### src/rtl/uart_pkg.sv
// Shared UART definitions: receiver state encoding and line constants.
// UART_RX_PARITY_EN adds the PARITY state between DATA and STOP.
package uart_pkg;

   localparam int DEFAULT_CLKS_PER_BIT = 5208;
   localparam int UART_DATA_BITS       = 8;

`ifdef UART_RX_PARITY_EN
   typedef enum logic [2:0] {IDLE, START, DATA, PARITY, STOP} rx_state_t;
`else
   typedef enum logic [1:0] {IDLE, START, DATA, STOP} rx_state_t;
`endif

endpackage

### src/rtl/uart_rx_sync.sv
// Two-flop synchroniser for the asynchronous serial line plus a falling-edge pulse.
// All flops reset to the idle-high line level.
module uart_rx_sync (
   input  logic clk,
   input  logic reset,
   input  logic rxd,
   output logic rxd_sync,
   output logic fall
);

   logic sync1, sync2, prev;

   // NOTE: non-blocking assignments make every flop sample pre-edge values, so the chain shifts one stage per clock.
   always_ff @(posedge clk) begin
      if (reset) begin
         sync1 <= 1'b1;
         sync2 <= 1'b1;
         prev  <= 1'b1;
      end else begin
         sync1 <= rxd;
         sync2 <= sync1;
         prev  <= sync2;
      end
   end

   assign rxd_sync = sync2;
   assign fall     = prev & ~sync2;

endmodule

### src/rtl/uart_rx_latch.sv
// UART receiver with a single-entry holding register and valid/ack handshake.
// Define UART_RX_PARITY_EN for an even-parity bit and the rx_parity_err output.
module uart_rx_latch
   import uart_pkg::*;
#(
   parameter int CLKS_PER_BIT = DEFAULT_CLKS_PER_BIT,
   parameter int DATA_BITS    = UART_DATA_BITS
) (
   input  logic                 clk,
   input  logic                 reset,
   input  logic                 uart_rxd,
   input  logic                 rx_ack,
   output logic [DATA_BITS-1:0] rx_data,
   output logic                 rx_valid,
   output logic                 rx_busy,
   output logic                 rx_frame_err,
   output logic                 rx_overrun
`ifdef UART_RX_PARITY_EN
   ,output logic                rx_parity_err
`endif
);

   localparam int            CW       = $clog2(CLKS_PER_BIT);
   localparam logic [CW-1:0] HALF_M1  = CW'(CLKS_PER_BIT / 2 - 1);
   localparam logic [CW-1:0] FULL_M1  = CW'(CLKS_PER_BIT - 1);
   localparam logic [2:0]    LAST_BIT = 3'(DATA_BITS - 1);

   rx_state_t            state, state_nxt;
   logic [CW-1:0]        cnt, cnt_nxt;
   logic [2:0]           idx, idx_nxt;
   logic [DATA_BITS-1:0] shift, shift_nxt;
   logic                 rxd_s, fall;
   logic                 stop_sample, frame_bad, good;

   uart_rx_sync u_sync (
      .clk      (clk),
      .reset    (reset),
      .rxd      (uart_rxd),
      .rxd_sync (rxd_s),
      .fall     (fall)
   );

`ifdef UART_RX_PARITY_EN
   logic par_bit, par_nxt, par_bad;
`endif

   // NOTE: every signal gets a default before the case, so no path leaves one unassigned and no latch is inferred.
   always_comb begin
      state_nxt   = state;
      cnt_nxt     = cnt;
      idx_nxt     = idx;
      shift_nxt   = shift;
      stop_sample = 1'b0;
`ifdef UART_RX_PARITY_EN
      par_nxt     = par_bit;
`endif
      case (state)
         IDLE: begin
            if (fall) begin
               state_nxt = START;
               cnt_nxt   = '0;
               idx_nxt   = '0;
            end
         end
         START: begin
            if (cnt == HALF_M1) begin
               cnt_nxt   = '0;
               state_nxt = rxd_s ? IDLE : DATA;
            end else begin
               cnt_nxt = cnt + 1'b1;
            end
         end
         DATA: begin
            if (cnt == FULL_M1) begin
               cnt_nxt   = '0;
               shift_nxt = {rxd_s, shift[DATA_BITS-1:1]};
               if (idx == LAST_BIT) begin
                  idx_nxt = '0;
`ifdef UART_RX_PARITY_EN
                  state_nxt = PARITY;
`else
                  state_nxt = STOP;
`endif
               end else begin
                  idx_nxt = idx + 1'b1;
               end
            end else begin
               cnt_nxt = cnt + 1'b1;
            end
         end
`ifdef UART_RX_PARITY_EN
         PARITY: begin
            if (cnt == FULL_M1) begin
               cnt_nxt   = '0;
               par_nxt   = rxd_s;
               state_nxt = STOP;
            end else begin
               cnt_nxt = cnt + 1'b1;
            end
         end
`endif
         STOP: begin
            // Leaving at mid-stop-bit gives half a bit of slack to catch the next start edge.
            if (cnt == FULL_M1) begin
               cnt_nxt     = '0;
               stop_sample = 1'b1;
               state_nxt   = IDLE;
            end else begin
               cnt_nxt = cnt + 1'b1;
            end
         end
         default: state_nxt = IDLE;
      endcase
   end

   assign frame_bad = stop_sample & ~rxd_s;
`ifdef UART_RX_PARITY_EN
   assign par_bad = stop_sample & rxd_s & (par_bit != ^shift);
   assign good    = stop_sample & rxd_s & ~par_bad;
`else
   assign good    = stop_sample & rxd_s;
`endif

   always_ff @(posedge clk) begin
      if (reset) begin
         state <= IDLE;
         cnt   <= '0;
         idx   <= '0;
         shift <= '0;
`ifdef UART_RX_PARITY_EN
         par_bit <= 1'b0;
`endif
      end else begin
         state <= state_nxt;
         cnt   <= cnt_nxt;
         idx   <= idx_nxt;
         shift <= shift_nxt;
`ifdef UART_RX_PARITY_EN
         par_bit <= par_nxt;
`endif
      end
   end

   // Holding register: an ack coinciding with a load frees the slot, so it is not an overrun.
   always_ff @(posedge clk) begin
      if (reset) begin
         rx_data      <= '0;
         rx_valid     <= 1'b0;
         rx_frame_err <= 1'b0;
         rx_overrun   <= 1'b0;
`ifdef UART_RX_PARITY_EN
         rx_parity_err <= 1'b0;
`endif
      end else begin
         rx_frame_err <= frame_bad;
         rx_overrun   <= good & rx_valid & ~rx_ack;
`ifdef UART_RX_PARITY_EN
         rx_parity_err <= par_bad;
`endif
         if (good && (!rx_valid || rx_ack)) begin
            rx_data  <= shift;
            rx_valid <= 1'b1;
         end else if (rx_ack) begin
            rx_valid <= 1'b0;
         end
      end
   end

   assign rx_busy = (state != IDLE);

endmodule

### config.mk
export PLATFORM = ihp-sg13g2
export DESIGN_NAME = uart_rx_latch
export DESIGN_NICKNAME = d
export VERILOG_FILES = /design/src/rtl/uart_pkg.sv /design/src/rtl/uart_rx_sync.sv /design/src/rtl/uart_rx_latch.sv
export SDC_FILE = /design/constraint.sdc
export NUM_CORES = 1
export LEC_CHECK = 0
export BUFFER_PORTS_ARGS = -buffer_cell sg13g2_buf_4
export CAP_MARGIN = 20
export CORE_MARGIN = 22
export CORE_UTILIZATION = 59
export DETAILED_ROUTE_END_ITERATION = 10
export GPL_TIMING_DRIVEN = 0
export PLACE_DENSITY = 0.87
export SLEW_MARGIN = 5
export SYNTH_ARGS = -nofsm -noshare
export SYNTH_HDL_FRONTEND = slang
export SYNTH_SLANG_ARGS = --single-unit
### constraint.sdc
create_clock -name clk -period 1.6 [get_ports clk]
set_input_delay 0.08 -clock clk [delete_from_list [all_inputs] [get_ports clk]]
set_output_delay 0.08 -clock clk [all_outputs]
set_load 0.05 [all_outputs]
==> results list, run 1 <==
- R2r endpoint: shift[0]
- Peak fanout along the critical path: 8
* Buffers added on ports: 15
- The max-slew violation total from the final report was 0.
- Top-level port count: 16
- In this run, the number of DRC markers left after iteration 0 of detailed routing was 101.
- Row generation in the floorplan step produced 20 rows.
* Placed wire-length estimate: 4330 µm
- Minimum clock period: 1470 ps
- Number of buffers and inverters on the critical path: 4
- In this run the static leakage power is 119 nW.
- The clock drives 40 sinks.
- The flow ran to the end, and the final reports show no timing, DRC or antenna violations.
* Area growth from synthesis to final layout: 19.6%
* Most area-hungry cell type in the Yosys netlist: sg13g2_dfrbpq_1
* Clock network latency to the later pin of the worst-skew pair: 220 ps
* Worst Max-Slew Pin Slew: 391 ps
- Global routing used 16.2% of the available Metal2 tracks.
- GRT Resource Usage Total: 5.91%
- In the routed design, unresolved DRC markers number 0.
* End-of-flow core utilization: 73.4%
- Endpoint class of the critical path: flip-flop
- Fraction of the cycle the final worst path needs: 92.1%
* Clock-pin slew reported for the worst setup and hold paths after clock tree synthesis: 40 ps
* Remaining antenna violation count after routing: 0
- The floorplan step set the die width to 122 µm.
- The worst register-to-register path begins at cnt[7].
- In the global route stage, Metal4 resource usage came out at 0.0329%.
- Power density over the cells: 421 nW/µm²
* Kind of cell adding the most delay to the critical path: simple AND/OR/NAND/NOR gates
- Post-route design area: 4310 µm²
- For the final routed database, the setup TNS stands at 0 ps.
* Synth top area cells: sg13g2_dfrbpq_1, sg13g2_mux2_1, sg13g2_nor2b_1, sg13g2_nor2_1, sg13g2_nand4_1
* Remaining global-route overflow: 0
- Buffers inserted during clock tree synthesis total 9.
- Worst hold path type: primary input to flip-flop
- Synthesis produced 198 cells.
- STA puts the critical path data arrival time at 1570 ps.
- Total of fill cells in the finished design: 267
- The post-route netlist has 12.3% of its cells at a drive strength greater than 1.
- Count of hold buffers inserted by post-cts repair: 0
- The signal on the critical path passes through buf_8 -> buf_1 -> or2_1 -> nor4_2 -> nand4_1 -> buf_4 -> buf_2 -> mux2_1 -> nor2b_1.
- Buffer levels on the longest clock path: 2
* Syn Std Cell Area: 3610 µm²
* Proportion of synthesized chip area in sequential cells: 54.3%
* Largest clock skew in the final design: 2.49 ps
- The setup check on the worst reg-to-reg path leaves a slack of 130 ps.
- Most frequent cell after synthesis: sg13g2_dfrbpq_1
* Max-cap check violation count: 0
- Global-route wire length before repair: 9610 µm
- Headroom to the max-slew limit came out at 84.4%.
- Tracing the worst setup path back leads to its startpoint at cnt[7].
- Nature of the critical path startpoint: flip-flop
- Hold Vio Cnt, Final: 0
- A synthesized cell averages 18.2 µm².
- The region available for standard cell placement spans 5880 µm².
* Required arrival time at the worst endpoint: 1700 ps
- Number of search-and-repair iterations in the first detailed-routing pass: 4
* Pins over their fanout limit: 0
- Starting density of the core: 61.4%
- Flip-flop cell with the highest count after synthesis: sg13g2_dfrbpq_1
- The final route contains 1564 vias.
* Post-placement worst setup slack: -183 ps
* Routed wire length: 5810 µm
- Total power: 1.82 mW
- The slowest stage of the critical path belongs to the cell sg13g2_dfrbpq_1.
- Area share of the leading cell type in the synthesized netlist: 54.3%
- Maximum achievable frequency: 0.678 GHz
* Number of cell instances on the worst register-to-register path: 9
- For this run, the slowest stage of the critical path takes 190 ps.
- Metal2 is the most crowded layer.
- Post-DR wirelength/cell: 21.6 µm
- Count of warnings emitted by yosys: 1
* Number of logic stages on the critical path including buffering: 9
* Worst setup path class: flip-flop to flip-flop
- H-Tree Level Count: 3
- Die Outline Area: 14900 µm²
- Pin count of the biggest net entering global routing: 9
- Total of flip-flops plus latches after synthesis: 40
- Number of diodes added for antenna fixing: 0
* Number of tap cells inserted: 0
- Including well taps, the total number of placed cells is 257.
* Vias in the first global route: 1608
- Cell types with the highest counts after synthesis: sg13g2_dfrbpq_1, sg13g2_nor2b_1, sg13g2_nor2_1, sg13g2_mux2_1
- Once placement finished, the instance area stood at 4140 µm².
- For this run, the post-layout net count is 275.
* Die Height: 122 µm
- Initial antenna violation count: 0
- Final Wtd Congestion: 0.471
* Fraction of Metal3 tracks used by global routing: 8.39%
- Once routing completed, OpenROAD measured the worst setup slack at 126 ps.
- The finished layout holds 269 standard cells, fillers aside.
- Clock tree from TritonCTS: built
- IR analysis of the VDD net gives a maximum drop of 3.13 mV.
- RSZ-0062 raised after global routing: false
- The critical path ends at shift[0].
- Final-layout worst hold slack: 36.9 ps
- Final-report setup violation count: 0
* Average via count per standard cell: 5.81
- Clock tree synthesis selected as its root buffer the cell sg13g2_buf_4.
- After synthesis, the netlist uses 30 different library cells.
## layer usage
| metal | vias to the layer above | wire, µm | share of wire [%] |
|---|---|---|---|
| Metal1 | 828 | - | - |
| Metal4 | 0 | 275 | 4.7 |
| Metal5 | - | 0 | 0 |
| Metal2 | 675 | 3120 | 54 |
| Metal3 | 61 | 2410 | 41 |
## report_power, final
| group | switching (mW) | internal, mW |
|---|---|---|
| logic | 0.0391 | 0.0143 |
| clock network | 0.204 | 0.206 |
| registers | 0.00411 | 1.35 |
| total | 0.248 | 1.57 |
## worst min-delay path by stage
| stage | slack, ps | cells past startpoint | to | from |
|---|---|---|---|---|
| after CTS | 30 | 2 | u_sync.sync1 | uart_rxd |
| after detailed placement | 260 | 2 | u_sync.sync1 | uart_rxd |
| after floorplan | 190 | 1 | u_sync.sync1 | uart_rxd |
| after global placement | 260 | 2 | u_sync.sync1 | uart_rxd |
| after global routing | 20 | 2 | u_sync.sync1 | uart_rxd |
| final | 40 | 2 | u_sync.sync1 | uart_rxd |
## placed cells by master (no fill, tap or decap), drive strengths merged
master / n
nor3: 7
nand2: 10
nand3b: 1
or4: 1
buf: 38
o21ai: 7
xor2: 5
nand3: 7
a221oi: 2
nor2b: 19
inv: 6
a22oi: 1
dfrbpq: 40
nor2: 17
and4: 2
nand2b: 6
a21o: 2
a21oi: 11
or2: 8
nand4: 11
xnor2: 2
mux2: 17
nor4: 3
tiehi: 40
and2: 6
## worst reg2reg max path, delay by kind of cell, from the launching register on
family | cells | stage delay [ps]
buf+inv | 4 | 450
flops | 1 | 190
mux | 1 | 160
simple gates | 4 | 550
## area by class of cell
type                       count  area, µm²  area share (%)
clock buffer                   9        131            3.03
sequential                    40       1960            45.4
tie                           40        290            6.73
buffer                         6       74.4            1.72
multi-input combinational    145       1550            35.8
timing repair buffer          23        279            6.48
inverter                       6       32.7           0.757
## what timing repair did
item,4_1_cts,5_1_grt
setup endpoints to repair,8,16
cloned,0,0
pin swaps,2,1
gates resized for setup,0,4
setup buffers,2,1
## kinds of logic after synthesis
group	Yosys count	share of synthesized area (%)
and+or+nand+nor	98	24.9
DFF	40	54.3
AOI/OAI and AO/OA	23	6.34
muxes	17	8.60
buffers and inverters	12	2.82
xor gates and xnor gates	7	2.82
other	1	0.201
## state kept, by name (all words and copies together), names as in the netlist
signal           cells
rx_data              8
rx_frame_err         1
u_sync.sync1         1
rx_valid             1
idx                  3
rx_overrun           1
shift                8
state                2
u_sync.prev          1
cnt                 13
u_sync.rxd_sync      1
(Power assumes the default switching activity.)
==> run 2: changes to the inputs <==
--- a/config.mk
+++ b/config.mk
@@ -8,11 +8,12 @@
 export BUFFER_PORTS_ARGS = -buffer_cell sg13g2_buf_4
 export CAP_MARGIN = 20
 export CORE_MARGIN = 22
-export CORE_UTILIZATION = 59
+export CORE_UTILIZATION = 58
 export DETAILED_ROUTE_END_ITERATION = 10
 export GPL_TIMING_DRIVEN = 0
-export PLACE_DENSITY = 0.87
+export PLACE_DENSITY = 0.8
 export SLEW_MARGIN = 5
 export SYNTH_ARGS = -nofsm -noshare
 export SYNTH_HDL_FRONTEND = slang
+export SYNTH_HIERARCHICAL = 1
 export SYNTH_SLANG_ARGS = --single-unit
==> run 2 against run 1 <==
  * Non-clock buffer count is the same
  * Count of clock-buffer cells in the layout unchanged
  * Sequential power hardly changed
  * Via count grew 0.70%
  * Worst hold slack worse by 3.1 ps
  * Power up 3.5%
  * Routed wire length about the same
  * Critical path depth is 2 lower
  * Synthesized cell count rose by 1.5%
  * Global-route usage is 0.14 points higher
  * Maximum frequency rose by 8.5%
  * Clock skew rose by 2.1 ps
  * Critical endpoint is now cnt[3]
==> results list, run 2 <==
- VDD IR-drop max: 2.58 mV (-18%)
- Cell types with the highest counts after synthesis: sg13g2_dfrbpq_1, sg13g2_nand2_1, sg13g2_a21oi_1, sg13g2_nor2_1, sg13g2_nor2b_1
* Max reg flops: 13 (unchanged)
- Design internal power: 1.59 mW (+1.5%)
* Synthesized area per cell: 17.7 µm² (-2.7%)
* Count of hold buffers inserted by post-cts repair: 0 (unchanged)
* Switching fraction of total power: 15.3% (+1.7 points)
- The final worst slack came to 242 ps (+116 ps).
- The share of the clock period used by the worst path came to 84.9% (-7.3 points).
- Core outline area: 5910 µm² (+0.62%)
* Total of flip-flops plus latches after synthesis: 40 (unchanged)
- Most frequent cell after synthesis: sg13g2_dfrbpq_1
- The remaining number of nets flagged by the antenna check after routing came to 0 (unchanged).
- Pin count of the biggest net entering global routing: 9 (unchanged)
- The die span in y is 122 µm (+0.16%).
- The number of antenna violations at the first check in global routing is 0 (unchanged).
- Power density over the cells: 444 nW/µm² (+5.3%)
- Total power: 1.88 mW (+3.5%)
* Seq pwr share: 72.6% (-1.9 points)
* Commonest cells after routing, fill and taps aside: sg13g2_dfrbpq_1, sg13g2_tiehi, sg13g2_buf_4
- Crit path top cell by count: sg13g2_buf_1
- GRT Resource Usage Total: 6.05% (+0.14 points)
- The unique cell type count in the Yosys netlist is 29 (-3.3%).
* Highest routed layer: Metal5
* Number of instances in the synthesized netlist: 201 (+1.5%)
* Count of warnings emitted by yosys: 4 (+3)
- The count of final hold-check violations was 0 (unchanged).
- The number of port buffers came to 15 (unchanged).
* RSZ-0062 raised after global routing: false
- Final Net Count: 276 (+0.36%)
- Number of tap cells inserted: 0 (unchanged)
* Syn Std Cell Area: 3560 µm² (-1.2%)
- Clock-pin slew reported for the worst setup and hold paths after clock tree synthesis: 40 ps (about the same)
- Remaining global-route overflow: 0 (unchanged)
* Final-report setup violation count: 0 (unchanged)
- Top-level port count: 16 (unchanged)
- The leakage power summed over all cells came to 121 nW (+2.0%).
- The post-detailed-route via-to-cell ratio is 5.83 (+0.33%).
- Vias post-DR: 1575 (+0.70%)
* Cell chosen for the clock root: sg13g2_buf_4
- Routed wire length: 5810 µm (about the same)
* CTS resizes: 0 (unchanged)
- The setup fix buffers added after clock tree synthesis came to 0 (-2).
* Register ranked first by flip-flop count: cnt
- The wire length on Metal3 was 2430 µm (+1.1%).
* Proportion of synthesized chip area in sequential cells: 55.0% (+0.66 points)
- The area enclosed by the die boundary is 15000 µm² (+0.32%).
- The placed wire-length estimate after detailed placement came to 4500 µm (+4.1%).
- Worst path arrival time: 1450 ps (-120 ps)
- Pins over their fanout limit: 0 (unchanged)
- Worst hold path type: primary input to flip-flop
- The worst clock skew is 4.55 ps (+2.07 ps).
* Final-layout setup total negative slack: 0 ps (unchanged)
- The required time of the worst setup path is 1690 ps (about the same).
- The signal on the critical path passes through buf_1 -> buf_1 -> nor2_2 -> buf_1 -> a21oi_1 -> nand2_1 -> nor3_1.
* Final-report max-slew violation count: 0 (unchanged)
* Worst setup path class: flip-flop to flip-flop
- Share of layout cells above drive strength 1: 12.2% (-0.045 points)
* Post-placement worst setup slack: 256 ps (+438 ps)
- Worst path slowest cell: sg13g2_a21oi_1
- The most used flip-flop cell after synthesis is sg13g2_dfrbpq_1.
* Regs by FF count: cnt (13), rx_data (8), shift (8)
- Compared with the post-synthesis result, the final layout area differs by 18.9%.
- Worst Max-Slew Pin Slew: 276 ps (-115 ps)
- Endpoint class of the critical path: flip-flop
- The normalized max-slew margin came to 89.0% (+4.6 points).
- The H-tree depth was 3 (unchanged).
- TritonCTS sink count: 40 (unchanged)
- Max-cap check violation count: 0 (unchanged)
* Area share of the leading cell type in the synthesized netlist: 55.0% (+0.66 points)
* Largest incremental delay on the critical path: 220 ps (+30 ps)
* Buffer levels on the longest clock path: 2 (unchanged)
* Wire length on Metal4: 171 µm (-38%)
- The number of iterations in the first detailed-routing pass is 4 (unchanged).
- On the critical path the largest part of the delay comes from simple AND/OR/NAND/NOR gates.
* Final Wtd Congestion: 0.463 (-1.6%)
- Summed over all instances, the cell type with the most area after synthesis is sg13g2_dfrbpq_1.
- The floorplan row count came to 20 (unchanged).
- Nature of the critical path startpoint: flip-flop
- The fmax came to 0.736 GHz (+8.5%).
- Total net switching power: 288 µW (+16%)
- Synth top area cells: sg13g2_dfrbpq_1, sg13g2_mux2_1, sg13g2_nand2_1, sg13g2_a21oi_1, sg13g2_nand4_1
- TritonCTS built the clock tree.
- The number of DRC violations after detailed-routing iteration 0 was 113 (+12%).
- Result of the run: complete, no violations
- The first-pass GRT wire length was 9730 µm (+1.3%).
- CTS Buf Count: 9 (unchanged)
- Final routed DRC violation total: 0 (unchanged)
* Number of buffers and inverters on the critical path: 3 (-1)
* Clk network pwr share: 22.2% (-0.4 points)
- The insertion delay to the later sink of the worst-skew pair was 220 ps (about the same).
- Number of diodes added for antenna fixing: 0 (unchanged)
- The number of global-route vias before repair came to 1617 (+0.56%).
- The routed length on Metal2 is 3200 µm (+2.5%).
- The overall die width was 122 µm (+0.16%).
- Starting density of the core: 60.2% (-1.1 points)
- Minimum clock period: 1360 ps (-116 ps)
- Post-DR wirelength/cell: 21.5 µm (-0.30%)
- Peak fanout along the critical path: 8 (unchanged)
- Combinational group share of total power: 5.2% (+2.3 points)
## run 2: cell types whose count changed after synthesis, sizes merged, moves of 2 or more
cell,previous run,this run
nor2b,19,14
nand3b,1,3
a21oi,11,15
nor3,7,10
xnor2,2,5
mux2,17,9
nor4,3,5
a221oi,2,0
and3,0,4
o21ai,7,5
and2,6,2
nand2,10,22
or2,8,5
## run 2: metrics by stage
| stage | util, % | cells | hold slack [ps] | area (µm²) |
|---|---|---|---|---|
| finish | 71.7 | 270 | 33.8 | 4240 |
| global route | 71.7 | 270 | 15.7 | 4240 |
| CTS | 71.7 | 270 | 27.0 | 4240 |
| detailed placement | 69.4 | 261 | 260 | 4110 |
| global placement | 68.6 | 254 | 258 | 4060 |
| floorplan | - | 239 | 185 | 3840 |
## run 2: worst paths after layout
path	startpoint	to	slack, ps	cells past startpoint
worst max-delay path	state[1]	cnt[3]	240	7
worst min-delay path	uart_rxd	u_sync/sync1	30	2
worst max register to register	state[1]	cnt[3]	240	7
worst min register to register	shift[0]	shift[0]	290	2
## run 2: layout make-up
| type | instances | area, µm² |
|---|---|---|
| multi-input cells | 147 | 1510 |
| tie cells | 40 | 290 |
| plain buffers | 7 | 54.4 |
| clock buffers | 9 | 131 |
| repair buffers | 22 | 269 |
| fillers | 293 | 1680 |
| flip-flops and latches | 40 | 1960 |
| inverters | 5 | 27.2 |
## run 2: power by group through the flow
stage / Combinational, mW / Sequential, mW / Clock (mW)
3_5_place_dp: 0.0949 / 1.38 / 0
2_1_floorplan: 0.0661 / 1.38 / 0
5_1_grt: 0.112 / 1.37 / 0.466
3_3_place_gp: 0.0902 / 1.38 / 0
4_1_cts: 0.0953 / 1.36 / 0.428
6_report: 0.0975 / 1.37 / 0.418
## run 2: routing by layer
metal   vias up  GRT usage [%]
Metal1      829              -
Metal2      708           16.5
Metal3       36           8.73
Metal4        2              0
Metal5        -              0
## run 2: worst reg2reg max path, stage delays in order, from the launching register on
cell             delay [ps]
sg13g2_dfrbpq_1         180
sg13g2_buf_1             80
sg13g2_buf_1            170
sg13g2_nor2_2            70
sg13g2_buf_1            150
sg13g2_a21oi_1          220
sg13g2_nand2_1          220
sg13g2_nor3_1           130
## run 2: logic make-up after synthesis
logic type      after synthesis  share of synthesized area, %
mux                           9                          4.58
xor+xnor                      9                          3.67
simple gates                107                          28.3
buf+inv                      12                          2.29
flops                        40                          55.0
compound gates               22                          5.75
other cells                   2                         0.407
